## config.mk

```make
export PLATFORM = asap7
export DESIGN_NAME = mdio_controller_flat
export DESIGN_NICKNAME = d
export VERILOG_FILES = /design/src/rtl/mdio_controller_if.sv /design/src/rtl/mdio_controller.sv /design/src/flat_wrapper.sv
export SDC_FILE = /design/constraint.sdc
export NUM_CORES = 1
export LEC_CHECK = 0
export BUFFER_PORTS_ARGS = -buffer_cell BUFx4_ASAP7_75t_R
export CELL_PAD_IN_SITES_DETAIL_PLACEMENT = 2
export CELL_PAD_IN_SITES_GLOBAL_PLACEMENT = 2
export CORE_UTILIZATION = 40
export CORNER = TC
export DETAILED_ROUTE_END_ITERATION = 10
export MAX_ROUTING_LAYER = M5
export PLACE_DENSITY = 0.83
export REMOVE_ABC_BUFFERS = 1
export SETUP_SLACK_MARGIN = 20.0
export SKIP_LAST_GASP = 1
export SYNTH_ARGS = -nofsm -noshare
export SYNTH_HDL_FRONTEND = slang
export SYNTH_SLANG_ARGS = --single-unit
```

## constraint.sdc

```tcl
# times in ps, capacitances in fF
create_clock -name clk -period 554 [get_ports clk]
set_clock_uncertainty 20 [all_clocks]
set_input_delay 27.7 -clock clk [delete_from_list [all_inputs] [get_ports clk]]
set_output_delay 27.7 -clock clk [all_outputs]
set_load 0.5 [all_outputs]
```

## src/rtl/mdio_controller_if.sv

```systemverilog
// MDIO controller signal bundle: CPU request/response plus PHY-side serial lines.
// The slave modport is the controller; the master modport is the CPU/PHY side.
interface mdio_controller_if;
  logic        MDIO_START;
  logic [31:0] T_DATA;
  logic        MDIO_IN;
  logic        MDC;
  logic        MDIO_OUT;
  logic        MDIO_OE;
  logic [15:0] RD_DATA;
  logic        DATA_RDY;
  logic        BUSY;

  modport slave (
    input  MDIO_START, T_DATA, MDIO_IN,
    output MDC, MDIO_OUT, MDIO_OE, RD_DATA, DATA_RDY, BUSY
  );

  modport master (
    output MDIO_START, T_DATA, MDIO_IN,
    input  MDC, MDIO_OUT, MDIO_OE, RD_DATA, DATA_RDY, BUSY
  );
endinterface

```

## src/rtl/mdio_controller.sv

```systemverilog
// Clause 22 MDIO host transaction generator.
// MDC is a free-running divide of clk; frame bits launch at MDC falls, read data
// is sampled at MDC rises. Define MDIO_PREAMBLE_EN to prepend 32 preamble ones;
// without it the frame starts directly with ST (preamble suppression).
module mdio_controller #(
  parameter int unsigned CLK_DIV = 2
) (
  input logic              clk,
  input logic              reset,
  mdio_controller_if.slave bus
);

  localparam int unsigned DivW = (CLK_DIV > 1) ? $clog2(CLK_DIV) : 1;
  localparam logic [DivW-1:0] DivLast = DivW'(CLK_DIV - 1);

  // StStart holds BUSY while waiting for the first MDC fall of the frame.
  typedef enum logic [2:0] {
    StIdle, StStart, StPreamble, StWrFrame, StRdHdr, StRdTa, StRdData, StDone
  } state_e;

  state_e          state_q, state_d;
  logic [5:0]      cnt_q, cnt_d;
  logic [5:0]      last_bit;
  logic [DivW-1:0] div_q;
  logic            mdc_q;
  logic [31:0]     tdata_q;
  logic [15:0]     shift_q, rd_data_q;
  logic            out_q, out_d, oe_q, oe_d;
  logic            busy_q, busy_d, data_rdy_q, data_rdy_d;
  logic            tick, mdc_rise, mdc_fall, op_legal, accept, is_read;

  assign tick     = (div_q == DivLast);
  assign mdc_rise = tick & ~mdc_q;
  assign mdc_fall = tick & mdc_q;
  assign op_legal = (bus.T_DATA[29:28] == 2'b01) | (bus.T_DATA[29:28] == 2'b10);
  assign accept   = (state_q == StIdle) & bus.MDIO_START & op_legal;
  assign is_read  = (tdata_q[29:28] == 2'b10);

  // Free-running MDC divider, independent of frame activity.
  always_ff @(posedge clk or posedge reset) begin
    if (reset) begin
      div_q <= '0;
      mdc_q <= 1'b0;
    end else if (tick) begin
      div_q <= '0;
      mdc_q <= ~mdc_q;
    end else begin
      div_q <= div_q + 1'b1;
    end
  end

  // Index of the final MDC period of the current phase.
  always_comb begin
    case (state_q)
      StPreamble, StWrFrame: last_bit = 6'd31;
      StRdHdr:               last_bit = 6'd13;
      StRdTa:                last_bit = 6'd1;
      StRdData:              last_bit = 6'd15;
      default:               last_bit = 6'd0;
    endcase
  end

  // State and bit-counter register.
  always_ff @(posedge clk or posedge reset) begin
    if (reset) begin
      state_q <= StIdle;
      cnt_q   <= '0;
    end else begin
      state_q <= state_d;
      cnt_q   <= cnt_d;
    end
  end

  // Next state: phases advance on MDC falls; cnt_q is the bit index on the wire.
  always_comb begin
    state_d = state_q;
    cnt_d   = cnt_q;
    case (state_q)
      StIdle: begin
        if (accept) begin
          state_d = StStart;
          cnt_d   = '0;
        end
      end
      StStart: begin
        if (mdc_fall) begin
`ifdef MDIO_PREAMBLE_EN
          state_d = StPreamble;
`else
          state_d = is_read ? StRdHdr : StWrFrame;
`endif
          cnt_d   = '0;
        end
      end
      StDone: state_d = StIdle;
      default: begin
        if (mdc_fall) begin
          if (cnt_q == last_bit) begin
            cnt_d = '0;
            case (state_q)
              StPreamble: state_d = is_read ? StRdHdr : StWrFrame;
              StRdHdr:    state_d = StRdTa;
              StRdTa:     state_d = StRdData;
              default:    state_d = StDone;
            endcase
          end else begin
            cnt_d = cnt_q + 6'd1;
          end
        end
      end
    endcase
  end

  // Outputs: serial line launched at MDC fall from the phase being entered/continued.
  always_comb begin
    out_d = out_q;
    oe_d  = oe_q;
    if (mdc_fall) begin
      case (state_d)
        StPreamble: begin
          oe_d  = 1'b1;
          out_d = 1'b1;
        end
        StWrFrame, StRdHdr: begin
          oe_d  = 1'b1;
          out_d = tdata_q[~cnt_d[4:0]];
        end
        default: begin
          oe_d  = 1'b0;
          out_d = 1'b0;
        end
      endcase
    end
    busy_d     = (state_d != StIdle);
    data_rdy_d = (state_d == StDone) & is_read;
  end

  // Output, request latch and read-data registers.
  always_ff @(posedge clk or posedge reset) begin
    if (reset) begin
      out_q      <= 1'b0;
      oe_q       <= 1'b0;
      busy_q     <= 1'b0;
      data_rdy_q <= 1'b0;
      tdata_q    <= '0;
      shift_q    <= '0;
      rd_data_q  <= '0;
    end else begin
      out_q      <= out_d;
      oe_q       <= oe_d;
      busy_q     <= busy_d;
      data_rdy_q <= data_rdy_d;
      if (accept) tdata_q <= bus.T_DATA;
      if (mdc_rise && state_q == StRdData) shift_q <= {shift_q[14:0], bus.MDIO_IN};
      if (data_rdy_d) rd_data_q <= shift_q;
    end
  end

  assign bus.MDC      = mdc_q;
  assign bus.MDIO_OUT = out_q;
  assign bus.MDIO_OE  = oe_q;
  assign bus.BUSY     = busy_q;
  assign bus.DATA_RDY = data_rdy_q;
  assign bus.RD_DATA  = rd_data_q;

endmodule
```

## src/flat_wrapper.sv

```systemverilog
// flat-port wrapper written by rule: the top's interface ports become plain ports
module mdio_controller_flat 
#(
  parameter int unsigned CLK_DIV = 2
)
  (clk, reset, bus_MDIO_START, bus_T_DATA, bus_MDIO_IN, bus_MDC, bus_MDIO_OUT, bus_MDIO_OE, bus_RD_DATA, bus_DATA_RDY, bus_BUSY);
  mdio_controller_if bus_i ();
  input logic clk;
  input logic reset;
  input wire logic [$bits(bus_i.MDIO_START)-1:0] bus_MDIO_START;
  input wire logic [$bits(bus_i.T_DATA)-1:0] bus_T_DATA;
  input wire logic [$bits(bus_i.MDIO_IN)-1:0] bus_MDIO_IN;
  output wire logic [$bits(bus_i.MDC)-1:0] bus_MDC;
  output wire logic [$bits(bus_i.MDIO_OUT)-1:0] bus_MDIO_OUT;
  output wire logic [$bits(bus_i.MDIO_OE)-1:0] bus_MDIO_OE;
  output wire logic [$bits(bus_i.RD_DATA)-1:0] bus_RD_DATA;
  output wire logic [$bits(bus_i.DATA_RDY)-1:0] bus_DATA_RDY;
  output wire logic [$bits(bus_i.BUSY)-1:0] bus_BUSY;
  assign bus_i.MDIO_START = bus_MDIO_START;
  assign bus_i.T_DATA = bus_T_DATA;
  assign bus_i.MDIO_IN = bus_MDIO_IN;
  assign bus_MDC = bus_i.MDC;
  assign bus_MDIO_OUT = bus_i.MDIO_OUT;
  assign bus_MDIO_OE = bus_i.MDIO_OE;
  assign bus_RD_DATA = bus_i.RD_DATA;
  assign bus_DATA_RDY = bus_i.DATA_RDY;
  assign bus_BUSY = bus_i.BUSY;
  mdio_controller #(.CLK_DIV(CLK_DIV)) u_core (.clk(clk), .reset(reset), .bus(bus_i));
endmodule
```

# == After elaboration in Yosys (flattened, before gate mapping) ==
# Index checks and enable logic that the tools add are counted.
# word_totals
output_inout_bits,21
in_bits,36
ff_bits,79
word_cells,67
# classes
n_reduce_logical,8
bitwise_logic,9
n_eq_ne,17
n_addsub,2
order_cmp,1
muxes,18
# ops
cell,count
2-to-1 mux 6 bit,4
case mux 5 bit (4 select lines),1
== test 3 bit (second input constant),6
case mux 3 bit (3 select lines),2
case mux 6 bit (3 select lines),1
2-to-1 mux 3 bit,5
== test 3 x 2 -> 1 bit (second input constant),4
adder 6 x 1 -> 6 bit (second input constant),1
== test 6 x 5 -> 1 bit,1
< comparator 5 x 6 -> 1 bit (second input constant),1
AND 1 bit,5
binary-select mux 1 bit (select 5 bit),1
inverter 5 bit,1
== test 2 bit (second input constant),2
!= test 2 x 1 -> 1 bit (second input constant),2
AND reduction 4 bit,1
OR reduction 2 bit,2
== test 3 x 1 -> 1 bit (second input constant),1
zero test 3 bit,1
2-to-1 mux 1 bit,3
nonzero test 3 bit,1
OR reduction 3 bit,1
== test 2 x 1 -> 1 bit (second input constant),1
inverter 1 bit,2
5 further kinds,5

# == Logic depth before layout (Yosys ltp) ==
# Gate-level depths: netlist of run 1.
# logic_depth
depth_word,11
depth_mapped,13
mapped_depth_nobuf,10

# == Worst setup path after synthesis of run 1 ==
# Ideal clock, no wire load.
# synth_timing
path_type,register to register
from,register u_core.state_q[1]
to,"register u_core.rd_data_q[11], in the netlist u_core.bus.RD_DATA[11]"
stages_incl_launch_ff,12
slack_ps,103.9
t_required_ps,515.2
arrival_time_ps,411.3
cell_sequence,DFFASRHQNx1 -> BUFx3 -> OR4x1 -> AO221x1 -> BUFx3 -> OR3x1 -> AO221x1 -> AO21x2 -> INVx3 -> AND4x2 -> BUFx3 -> OA21x2
# synth_via
elab_chain_cells,9
word_cells_on_any_way,21
cone_classes,eq/ne: 9; mux: 7; bitwise: 3; reduce/logical: 2
# synth_lines
item,line,source
"start, declared",mdio_controller.sv:21,"state_e state_q, state_d;"
"start signal, assigned",mdio_controller.sv:66,state_q <= StIdle;
"start signal, assigned",mdio_controller.sv:69,state_q <= state_d;
== test 3 x 2 -> 1 bit (on tied branches),"mdio_controller.sv:54, mdio_controller.sv:100",
OR reduction 2 bit,mdio_controller.sv:54,case (state_q)
case mux 5 bit (4 select lines),mdio_controller.sv:54,
== test 6 x 5 -> 1 bit,mdio_controller.sv:98,if (cnt_q == last_bit) begin
2-to-1 mux 3 bit,mdio_controller.sv:98,
2-to-1 mux 3 bit,mdio_controller.sv:97,if (mdc_fall) begin
case mux 3 bit (3 select lines) (*),mdio_controller.sv:78,case (state_q)
net u_core.state_d[2],mdio_controller.sv:21,
== test 3 bit (*),mdio_controller.sv:135,data_rdy_d = (state_d == StDone) & is_read;
AND 1 bit (*),mdio_controller.sv:135,
"end signal, assigned",mdio_controller.sv:155,if (data_rdy_d) rd_data_q <= shift_q;
"end, declared",mdio_controller.sv:27,"logic [15:0] shift_q, rd_data_q;"
# Mark *: on every way through the listed nets, which the timed path passes. The rest lies on a longest branch.
# A chain may end at the register's enable or synchronous reset.

# == Worst setup path in the final report of run 1 ==
# layout_timing
from,register u_core.state_q[2]
to,"register u_core.rd_data_q[15], in the netlist u_core.bus.RD_DATA[15]"
# The elaborated chain is that of the path after synthesis.

==> results of run 1 <==
cell families (layout without fill, tap and decap cells):
kind of cell           after synthesis  after routing  synth area share, %
XOR/XNOR                             2              2               0.5149
other                                1             79              0.07021
flip-flops                          79             79                48.07
AND/OR/NAND/NOR                    147            147                21.67
AO/OA/AOI/OAI                      127            127                23.03
buffers and inverters               67            192                6.646
placed cells by master (no fill, tap or decap), drive strengths merged:
cell type and n:
AO32 3, NOR3 3, OR4 6, AOI21 20
OR5 3, AOI211 5, OR2 7, OA21 56
BUF 145, AOI22 2, AND3 3, XOR2 2
NAND2 64, AND5 2, AND4 3, AO21 14
AND2 40, NOR2 7, NAND3 1, OAI22 1
OA211 10, OAI21 6, INV 47, OA22 1
DFFASRHQN 79, OR3 8, AO221 8, TIEHI 79
OA31 1
cells in the mapped netlist (all sizes together), types with 2 or more instances:
cell,instances
INV,42
AOI21,20
AND5,2
AO21,14
OR4,6
AOI22,2
XOR2,2
AOI211,5
AND4,3
OR3,8
AND2,40
OAI21,6
AO221,8
AO32,3
OR5,3
AND3,3
NOR2,7
DFFASRHQN,79
OA21,56
BUF,25
NOR3,3
NAND2,64
OR2,7
OA211,10
final cells by class:
| type | count | area, sq um |
|---|---|---|
| clock inverter | 5 | 0.4957 |
| multi-input combinational | 276 | 28.17 |
| timing repair buffer | 134 | 11.55 |
| sequential | 79 | 29.95 |
| inverter | 42 | 1.910 |
| tap | 90 | 2.624 |
| fill | 1024 | 71.49 |
| tie | 79 | 3.455 |
| clock buffer | 11 | 1.268 |
where the power goes:
part	internal [mW]	switching [mW]
Combinational	0.238	0.219
Clock	0.0466	0.0654
Sequential	0.281	0.0722
Total	0.566	0.357
state kept, by name, indices dropped and copies added, names as in the netlist:
| register | flops |
|---|---|
| u_core.tdata_q | 32 |
| u_core.bus.RD_DATA | 16 |
| u_core.shift_q | 16 |
| u_core.cnt_q | 6 |
| u_core.state_q | 3 |
| u_core.bus.BUSY | 1 |
| u_core.bus.DATA_RDY | 1 |
| u_core.bus.MDC | 1 |
| u_core.bus.MDIO_OE | 1 |
| u_core.bus.MDIO_OUT | 1 |
| u_core.div_q | 1 |
timing repair:
| action | CTS | global route |
|---|---|---|
| hold endpoints to repair | 34 | 7 |
| setup endpoints to repair | 0 | 0 |
| hold buffers | 65 | 7 |
routing by layer:
metal	wire length (microns)	up-vias	track usage, %
M1	-	1738	-
M2	565	2590	18.30
M3	743	178	17.68
M4	67	45	1.716
M5	53	0	3.301
M6	0	0	-
M7	0	-	-
path summary, 6_finish.rpt:
kind                                    start                endpoint  slack (ps)  depth (start not counted)
max in group asynchronous               reset          u_core.bus.MDC         446                          3
setup / recovery            u_core.state_q[2]  u_core.bus.RD_DATA[15]          38                         10
setup reg to reg            u_core.state_q[2]  u_core.bus.RD_DATA[15]          38                         10
hold / removal                 bus_T_DATA[22]      u_core.tdata_q[22]           3                          4
hold reg to reg            u_core.shift_q[15]      u_core.shift_q[15]          39                          1
min in group asynchronous               reset      u_core.tdata_q[18]           8                          3
metrics by stage:
| step | setup slack (ps) | power [mW] | hold WS [ps] | util (%) | area, sq um |
|---|---|---|---|---|---|
| after floorplan | 41.13 | 0.7083 | 18.37 | - | 63.47 |
| after global placement | 57.06 | 0.7952 | 39.81 | 47.98 | 72.40 |
| after detailed placement | 47.57 | 0.8034 | 40.36 | 47.98 | 72.40 |
| after CTS | 42.81 | 0.9205 | 0.6246 | 52.29 | 78.91 |
| after global routing | 28.35 | 0.9579 | -0.2605 | 52.63 | 79.42 |
| final | 37.80 | 0.9227 | 3.251 | 52.63 | 79.42 |
worst register-to-register path, delay by kind of cell (launching register included):
kind | cells | stage delay (ps)
buffers and inverters | 2 | 44
DFF | 1 | 107
and+or+nand+nor | 4 | 173
AOI/OAI and AO/OA | 4 | 157
==> flow_summary_export.csv, run 1 <==
group,metric,value,unit
pwr,pwr_density_cell,11620,nW/um^2
clocking,clock_latency,65,ps
drt,drt_iter0_markers,109,
synthesis,synth_area_leaders,"DFFASRHQNx1 (48%), OA21x2 (9.2%), NAND2x1 (8.8%)",
worst_setup_path,cp_num_buf_inv,2,
floorplanning,die_width,14.48,microns
sta,setup_viol,0,
worst_setup_path,crit_slowest_cell,"DFFASRHQNx1",
grt,grt_max_degree,80,
synthesis,synth_top_area_share,48.07,%
placement,port_buffers,56,
drt,drt-pass1-iter-count,4,
synthesis,ys_ff_latch,79,
grt,grt_pass1_wl,2.285,mm
sta,max_freq,1937,MHz
sta,finalHoldViolations,0,
clocking,cts_tree,"built",
drt,postRouteAntennaNets,0,
final_layout,final_cells,716,
floorplanning,initial_core_util,41.28,%
clocking,root_buffer,"BUFx4",
worst_setup_path,critPathMaxStageDelay,107,ps
worst_setup_path,critPathArrivalTime,545,ps
placement,dp_cells,628,
worst_setup_path,start_kind,"register",
sta,finalCriticalPeriod,516.2,ps
synthesis,synth.distinct_cells,36,
pwr,p_leak,56.65,nW
drt,wirelength,1.429,mm
pwr,worst_ir_drop_vdd,2.465,mV
synthesis,ys_dominant_reg_cell,"DFFASRHQNx1",
drt,route.detailed.drc,0,
sta,rsz0062_at_grt,"false",
grt,grt_usage,10.96,%
floorplanning,ios,57,
synthesis,yosysSeqAreaShare,48.07,%
drt,vias,4551,
synthesis,avgSynthCellArea,0.1473,sq um
sta,fin_crit_sh,93.18,%
clocking,clk_pin_slew,26,ps
synthesis,async_flop_share,100.0,%
clocking,htreeDepth,3,
drt,vias_per_cell,6.356,
worst_setup_path,crit_type,"reg -> reg",
placement,gp_congestion,0.5587,
final_layout,syn2layout_area_growth,27.48,%
grt,grt_pass1_vias,4569,
drt,wl_per_cell,1.996,microns
floorplanning,chipHeight,14.48,microns
floorplanning,rows,45,
sta,fin_setup_tns,0,ps
synthesis,post-synth-top-area-cell,"DFFASRHQNx1",
floorplanning,core_area,150.9,sq um
clocking,clk_path_buf_depth,2,
worst_setup_path,crit_fanout,32,
sta,tightest_slew,250.9,ps
floorplanning,die-area,209.7,sq um
synthesis,ys.warnings.count,1,
final_layout,drive_gt1_share,43.77,%
worst_hold_path,hp-class,"in -> reg",
placement,dp_hpwl,909.5,microns
sta,slew_viol_final,0,
clocking,cts.sinks,79,
run_status,status,"finished, final reports clean",
worst_setup_path,worstPathRequired,583,ps
final_layout,final_nets,657,
grt,grt_overflow,0,
worst_setup_path,path_cells,"AND2x2, OR4x1, AO221x1, OR3x1, AO221x1, AO21x2, INVx3, AND4x2, BUFx6f, OA21x2",
final_layout,n_antenna_cell,0,
synthesis,syn_inst,423,
clocking,cts_setup_buffers,0,
clocking,cts_resized,0,
clocking,cts_buffers,9,
synthesis,netlist_area,62.30,sq um
run,max_cap_viol_count,0,
worst_setup_path,cpMostUsedCell,"AO221x1",
worst_setup_path,path_delay_family,"simple AND/OR/NAND/NOR gates",
worst_setup_path,endpoint_kind,"register",
sta,slew_headroom,21.61,%
Power figures use the tool's default switching activity.
==> run 2: changes to the inputs <==
- RECOVER_POWER: not set -> 50
- SETUP_SLACK_MARGIN: 20.0 -> 15.0
==> run 2 against run 1 <==
The flow now finishes with violations (max-slew violations). Non-clock buffer count unchanged. Via count unchanged. Register-to-register slack about the same. Cell area about the same. Routed wire length unchanged. Worst setup slack unchanged. Clock power about the same. Fmax unchanged. Sequential cell count unchanged. Utilization about the same. Sequential share of layout area about the same. Critical endpoint unchanged. Largest power group unchanged. Highest routed layer unchanged.
==> flow_summary_export.csv, run 2 (synthesis gave the netlist of run 1 again) <==
group,metric,value,unit
final_layout,final_cells,716,
final_layout,syn2layout_area_growth,27.43,%
pwr,worst_ir_drop_vdd,2.466,mV
worst_setup_path,rr_startpoint,"u_core.state_q[2]",
grt,grt_pass1_wl,2.285,mm
worst_setup_path,crit_type,"reg -> reg",
pwr,p_comb_share,49.5,%
worst_setup_path,crit_slowest_cell,"DFFASRHQNx1",
grt,grt_max_degree,80,
worst_setup_path,start_kind,"register",
drt,drt-pass1-iter-count,4,
floorplanning,die_width,14.48,microns
pwr,p_leak,56.59,nW
sta,slew_viol_final,80,
final_layout,n_antenna_cell,0,
worst_setup_path,worstPathRequired,583,ps
sta,finalCriticalPeriod,516.2,ps
pwr,clock_power_share,12.1,%
worst_setup_path,critPathMaxStageDelay,107,ps
worst_setup_path,cpMostUsedCell,"AO221x1",
placement,gp_congestion,0.5587,
drt,route.detailed.drc,0,
clocking,cts_setup_buffers,0,
sta,fin_setup_tns,0,ps
final_layout,final_nets,657,
run_status,status,"finished with violations",
worst_hold_path,min_delay_path_depth,4,
clocking,cts_buffers,9,
placement,port_buffers,56,
floorplanning,ios,57,
sta,finalHoldViolations,0,
placement,dp_cells,628,
final_layout,largest_register_ffs,32,
sta,tightest_slew,356.5,ps
drt,vias,4551,
grt,grt_usage,10.96,%
worst_setup_path,endpoint_kind,"register",
clocking,cts.sinks,79,
sta,hold_ws,3.251,ps
run,max_cap_viol_count,0,
drt,postRouteAntennaNets,0,
sta,setup_viol,0,
sta,fin_crit_sh,93.18,%
worst_hold_path,hold_path_end,"u_core.tdata_q[22]",
worst_setup_path,rrSetupSlack,38,ps
run_status,violations,"max-slew violations",
drt,m2Wirelength,565,microns
clocking,root_buffer,"BUFx4",
drt,wl_m3,743,microns
worst_setup_path,critPathArrivalTime,545,ps
clocking,clk_path_buf_depth,2,
grt,grt_pass1_vias,4569,
floorplanning,core_area,150.9,sq um
drt,drt_iter0_markers,109,
pwr,sequentialPowerShare,38.3,%
worst_hold_path,hold_path.startpoint,"bus_T_DATA[22]",
pwr,internal_power,566.1,uW
pwr,pwr_density_cell,11620,nW/um^2
final_layout,largest_register,"u_core.tdata_q",
floorplanning,rows,45,
final_layout,drive_gt1_share,43.61,%
floorplanning,chipHeight,14.48,microns
floorplanning,die-area,209.7,sq um
clocking,clock_latency,65,ps
drt,vias_per_cell,6.356,
sta,rsz0062_at_grt,"false",
clocking,cts_tree,"built",
pwr,netSwitchingFraction,38.65,%
worst_setup_path,worstReg2RegEnd,"u_core.bus.RD_DATA[15]",
worst_setup_path,path_cells,"AND2x2, OR4x1, AO221x1, OR3x1, AO221x1, AO21x2, INVx3, AND4x2, BUFx6f, OA21x2",
worst_setup_path,crit_fanout,32,
clocking,htreeDepth,3,
pwr,switching_power,356.7,uW
sta,slew_headroom,-11.41,%
drt,wl_per_cell,1.996,microns
sta,max_freq,1937,MHz
floorplanning,initial_core_util,41.28,%
placement,dp_hpwl,909.5,microns
drt,wl_m4,67,microns
grt,grt_overflow,0,
clocking,clk_pin_slew,26,ps
worst_hold_path,hp-class,"in -> reg",
worst_setup_path,ff2ff_path_depth,10,
drt,wirelength,1.429,mm
final_layout,final_cell_mix,"DFFASRHQNx1 (79), TIEHIx1 (79), BUFx2 (73)",
==> run 2: cell count changes in the layout (fill, tap and decap cells not counted) <==
| cell | delta |
|---|---|
| BUFx3 | -1 |
| INVx1 | +1 |
| INVx2 | -1 |
| BUFx2 | +1 |
==> run 2: worst max path at each step <==
stage / endpoint / slack [ps] / from / cells past startpoint
after floorplan: u_core.bus.RD_DATA[0] / 41 / u_core.state_q[1] / 9
after global placement: u_core.bus.RD_DATA[3] / 57 / u_core.state_q[2] / 10
after detailed placement: u_core.bus.RD_DATA[5] / 48 / u_core.state_q[2] / 10
after CTS: u_core.bus.RD_DATA[5] / 43 / u_core.state_q[2] / 10
after global routing: u_core.bus.RD_DATA[15] / 28 / u_core.state_q[2] / 10
final: u_core.bus.RD_DATA[15] / 38 / u_core.state_q[2] / 10
==> run 2: repair_timing <==
action | in CTS | in global routing
endpoints found under the hold margin | 34 | 7
hold buffers | 65 | 7
gates resized for setup | 0 | 0
==> run 2: layer usage <==
layer / GRT usage [%] / up-vias / part of all wire (%)
M2: 18.30 / 2590 / 40
M6: - / 0 / 0
M5: 3.301 / 0 / 3.7
M3: 17.68 / 178 / 52
M7: - / - / 0
M4: 1.716 / 45 / 4.7
M1: - / 1738 / -
==> run 2: power by group through the flow <==
stage          logic [mW]  clock network [mW]  registers (mW)
2_1_floorplan       0.360                   0           0.349
3_3_place_gp        0.439                   0           0.356
3_5_place_dp        0.445                   0           0.359
4_1_cts             0.454               0.113           0.354
5_1_grt             0.480               0.119           0.360
6_report            0.457               0.112           0.354
==> run 2: cell type report <==
class                           instances  area, sq um
Fill cell                            1025        71.51
Sequential cell                        79        29.95
Multi-Input combinational cell        276        28.17
Timing Repair Buffer                  134        11.53
Tie cell                               79        3.455
Tap cell                               90        2.624
Inverter                               42        1.895
Clock buffer                           11        1.268
Clock inverter                          5       0.4957
==> run 2: critical path: cells and delay by family, from the launching register on <==
| family | cells | cell delay (ps) |
|---|---|---|
| AOI/OAI and AO/OA | 4 | 146 |
| buffers and inverters | 2 | 43 |
| DFF | 1 | 107 |
| and+or+nand+nor | 4 | 170 |
==> run 2: stage by stage <==
| step | area (sq um) | setup slack [ps] | power [mW] | utilization [%] |
|---|---|---|---|---|
| after global placement | 72.40 | 57.06 | 0.7952 | 47.98 |
| after detailed placement | 72.40 | 47.57 | 0.8034 | 47.98 |
| after global routing | 79.39 | 28.35 | 0.9581 | 52.61 |
| after floorplan | 63.47 | 41.13 | 0.7083 | - |
| final | 79.39 | 37.80 | 0.9228 | 52.61 |
| after CTS | 78.91 | 42.81 | 0.9205 | 52.29 |
==> run 3: changes to the inputs <==
--- a/constraint.sdc
+++ b/constraint.sdc
@@ -5,2 +5,2 @@
 set_output_delay 27.7 -clock clk [all_outputs]
-set_load 0.5 [all_outputs]
+set_load 10 [all_outputs]
==> run 3 against run 2 <==
The run still ends with max-slew violations unresolved. Worst setup slack worse by 0.90 ps. Worst hold slack improved by 0.17 ps. Via count increased by 0.24%. Fmax down 0.17%. Global-route usage unchanged. Register-to-register slack is essentially flat. Utilization down 0.15 points. Sequential power hardly changed. Clock-buffer cell count stayed put. Clock power barely moved.
==> flow_summary_export.csv, run 3 (synthesis gave the netlist of run 1 again) <==
group,metric,value,unit
final_layout,fill_cells,1027,
final_layout,fin_area,79.15,sq um
clocking,clk_path_buf_depth,2,
final_layout,regArea,29.95,sq um
pwr,netSwitchingFraction,42.77,%
worst_setup_path,crit_fanout,32,
sta,setup_viol,0,
placement,gp_congestion,0.5587,
clocking,clock_latency,65,ps
drt,vias,4562,
clocking,cts_hold_buf,65,
grt,grt_pass1_wl,2.285,mm
pwr,p_leak,56.04,nW
drt,wirelength,1.432,mm
final_layout,final_common_cell,"BUFx2",
drt,vias_per_cell,6.372,
floorplanning,chipHeight,14.48,microns
clocking,cts_setup_buffers,0,
pwr,p_comb_share,52.7,%
final_layout,n_antenna_cell,0,
sta,tightest_slew,356.5,ps
worst_setup_path,cpMostUsedCell,"AO221x1",
sta,max_freq,1934,MHz
worst_setup_path,critPathMaxStageDelay,107,ps
clocking,cts.sinks,79,
worst_setup_path,crit_slowest_cell,"DFFASRHQNx1",
drt,drt_iter0_markers,100,
worst_setup_path,endpoint_kind,"register",
final_layout,final_cell_mix,"BUFx2 (81), DFFASRHQNx1 (79), TIEHIx1 (79)",
placement,port_buffers,56,
drt,postRouteAntennaNets,0,
drt,wl_per_cell,2.000,microns
pwr,internal_power,563.5,uW
sta,fin_crit_sh,93.34,%
final_layout,drive_gt1_share,43.61,%
final_layout,largest_register,"u_core.tdata_q",
pwr,pwr_density_cell,12440,nW/um^2
clocking,cts_resized,0,
sta,rsz0062_at_grt,"false",
placement,place_area,72.40,sq um
worst_setup_path,path_cells,"AND2x2, OR4x1, AO221x1, OR3x1, AO221x1, AO21x2, INVx3, AND4x2, BUFx6f, OA21x2",
grt,grt_max_degree,80,
grt,grt_pass1_vias,4569,
floorplanning,initial_core_util,41.28,%
pwr,sequentialPowerShare,35.9,%
clocking,cts_buffers,9,
sta,hold_ws,3.422,ps
final_layout,syn2layout_area_growth,27.05,%
grt,grt_overflow,0,
worst_setup_path,start_kind,"register",
clocking,htreeDepth,3,
run_status,violations,"max-slew violations",
worst_setup_path,crit_type,"reg -> reg",
worst_setup_path,worstPathRequired,583,ps
final_layout,multiInputGateArea,28.17,sq um
sta,fin_setup_tns,0,ps
pwr,worst_ir_drop_vdd,2.472,mV
drt,route.detailed.drc,0,
run_status,status,"finished with violations",
clocking,clk_pin_slew,26,ps
worst_setup_path,critPathArrivalTime,546,ps
run,max_cap_viol_count,0,
clocking,root_buffer,"BUFx4",
drt,drt-pass1-iter-count,4,
sta,slew_viol_final,80,
clocking,cts_tree,"built",
pwr,clock_power_share,11.4,%
final_layout,largest_register_ffs,32,
floorplanning,die_width,14.48,microns
sta,finalHoldViolations,0,
worst_hold_path,hp-class,"in -> reg",
pwr,switching_power,421.1,uW
placement,dp_hpwl,909.5,microns
floorplanning,core_area,150.9,sq um
grt,grt_usage,10.96,%
sta,finalCriticalPeriod,517.1,ps
floorplanning,die-area,209.7,sq um
floorplanning,rows,45,
floorplanning,ios,57,
final_layout,final_nets,657,
sta,slew_headroom,-11.39,%
run 3: cell type report:
type	count	area share [%]
Clock buffer	11	1.603
Timing Repair Buffer	134	14.28
Tap cell	90	3.316
Clock inverter	5	0.6263
Sequential cell	79	37.83
Multi-Input combinational cell	276	35.59
Tie cell	79	4.365
Inverter	42	2.395
run 3: critical path: cells and delay by family, from the launching register on:
| family | cells | cell delay (ps) |
|---|---|---|
| flip-flops | 1 | 107 |
| AO/OA/AOI/OAI | 4 | 147 |
| AND/OR/NAND/NOR | 4 | 171 |
| buffers and inverters | 2 | 43 |
run 3: layer usage:
metal  up-vias  global-route usage, %  routed length (microns)
M3         172                  17.68                      744
M5           0                  3.301                       53
M6           0                      -                        0
M1        1738                      -                        -
M2        2607                  18.30                      566
M7           -                      -                        0
M4          45                  1.716                       68
run 3: final timing paths:
check | startpoint | slack [ps] | end | cells after the start
setup / recovery | u_core.state_q[2] | 37 | u_core.bus.RD_DATA[15] | 10
hold / removal | bus_T_DATA[22] | 3 | u_core.tdata_q[22] | 4
min in group asynchronous | reset | 44 | u_core.tdata_q[18] | 3
hold reg to reg | u_core.shift_q[15] | 39 | u_core.shift_q[15] | 1
max in group asynchronous | reset | 400 | u_core.bus.MDC | 3
setup reg to reg | u_core.state_q[2] | 37 | u_core.bus.RD_DATA[15] | 10
run 3: power by group through the flow:
stage	logic, mW	clock network, mW	registers [mW]
CTS	0.520	0.113	0.354
detailed placement	0.511	0	0.359
finish	0.519	0.112	0.354
floorplan	0.425	0	0.349
global placement	0.505	0	0.356
global route	0.542	0.119	0.360
run 3: stage by stage:
stage / util [%] / power (mW) / setup slack, ps / cells
2_1_floorplan: - / 0.7732 / 41.13 / 476
3_3_place_gp: 47.98 / 0.8614 / 57.06 / 628
3_5_place_dp: 47.98 / 0.8695 / 47.57 / 628
4_1_cts: 52.29 / 0.9867 / 42.81 / 709
5_1_grt: 52.45 / 1.020 / 28.35 / 716
6_report: 52.45 / 0.9847 / 36.89 / 716
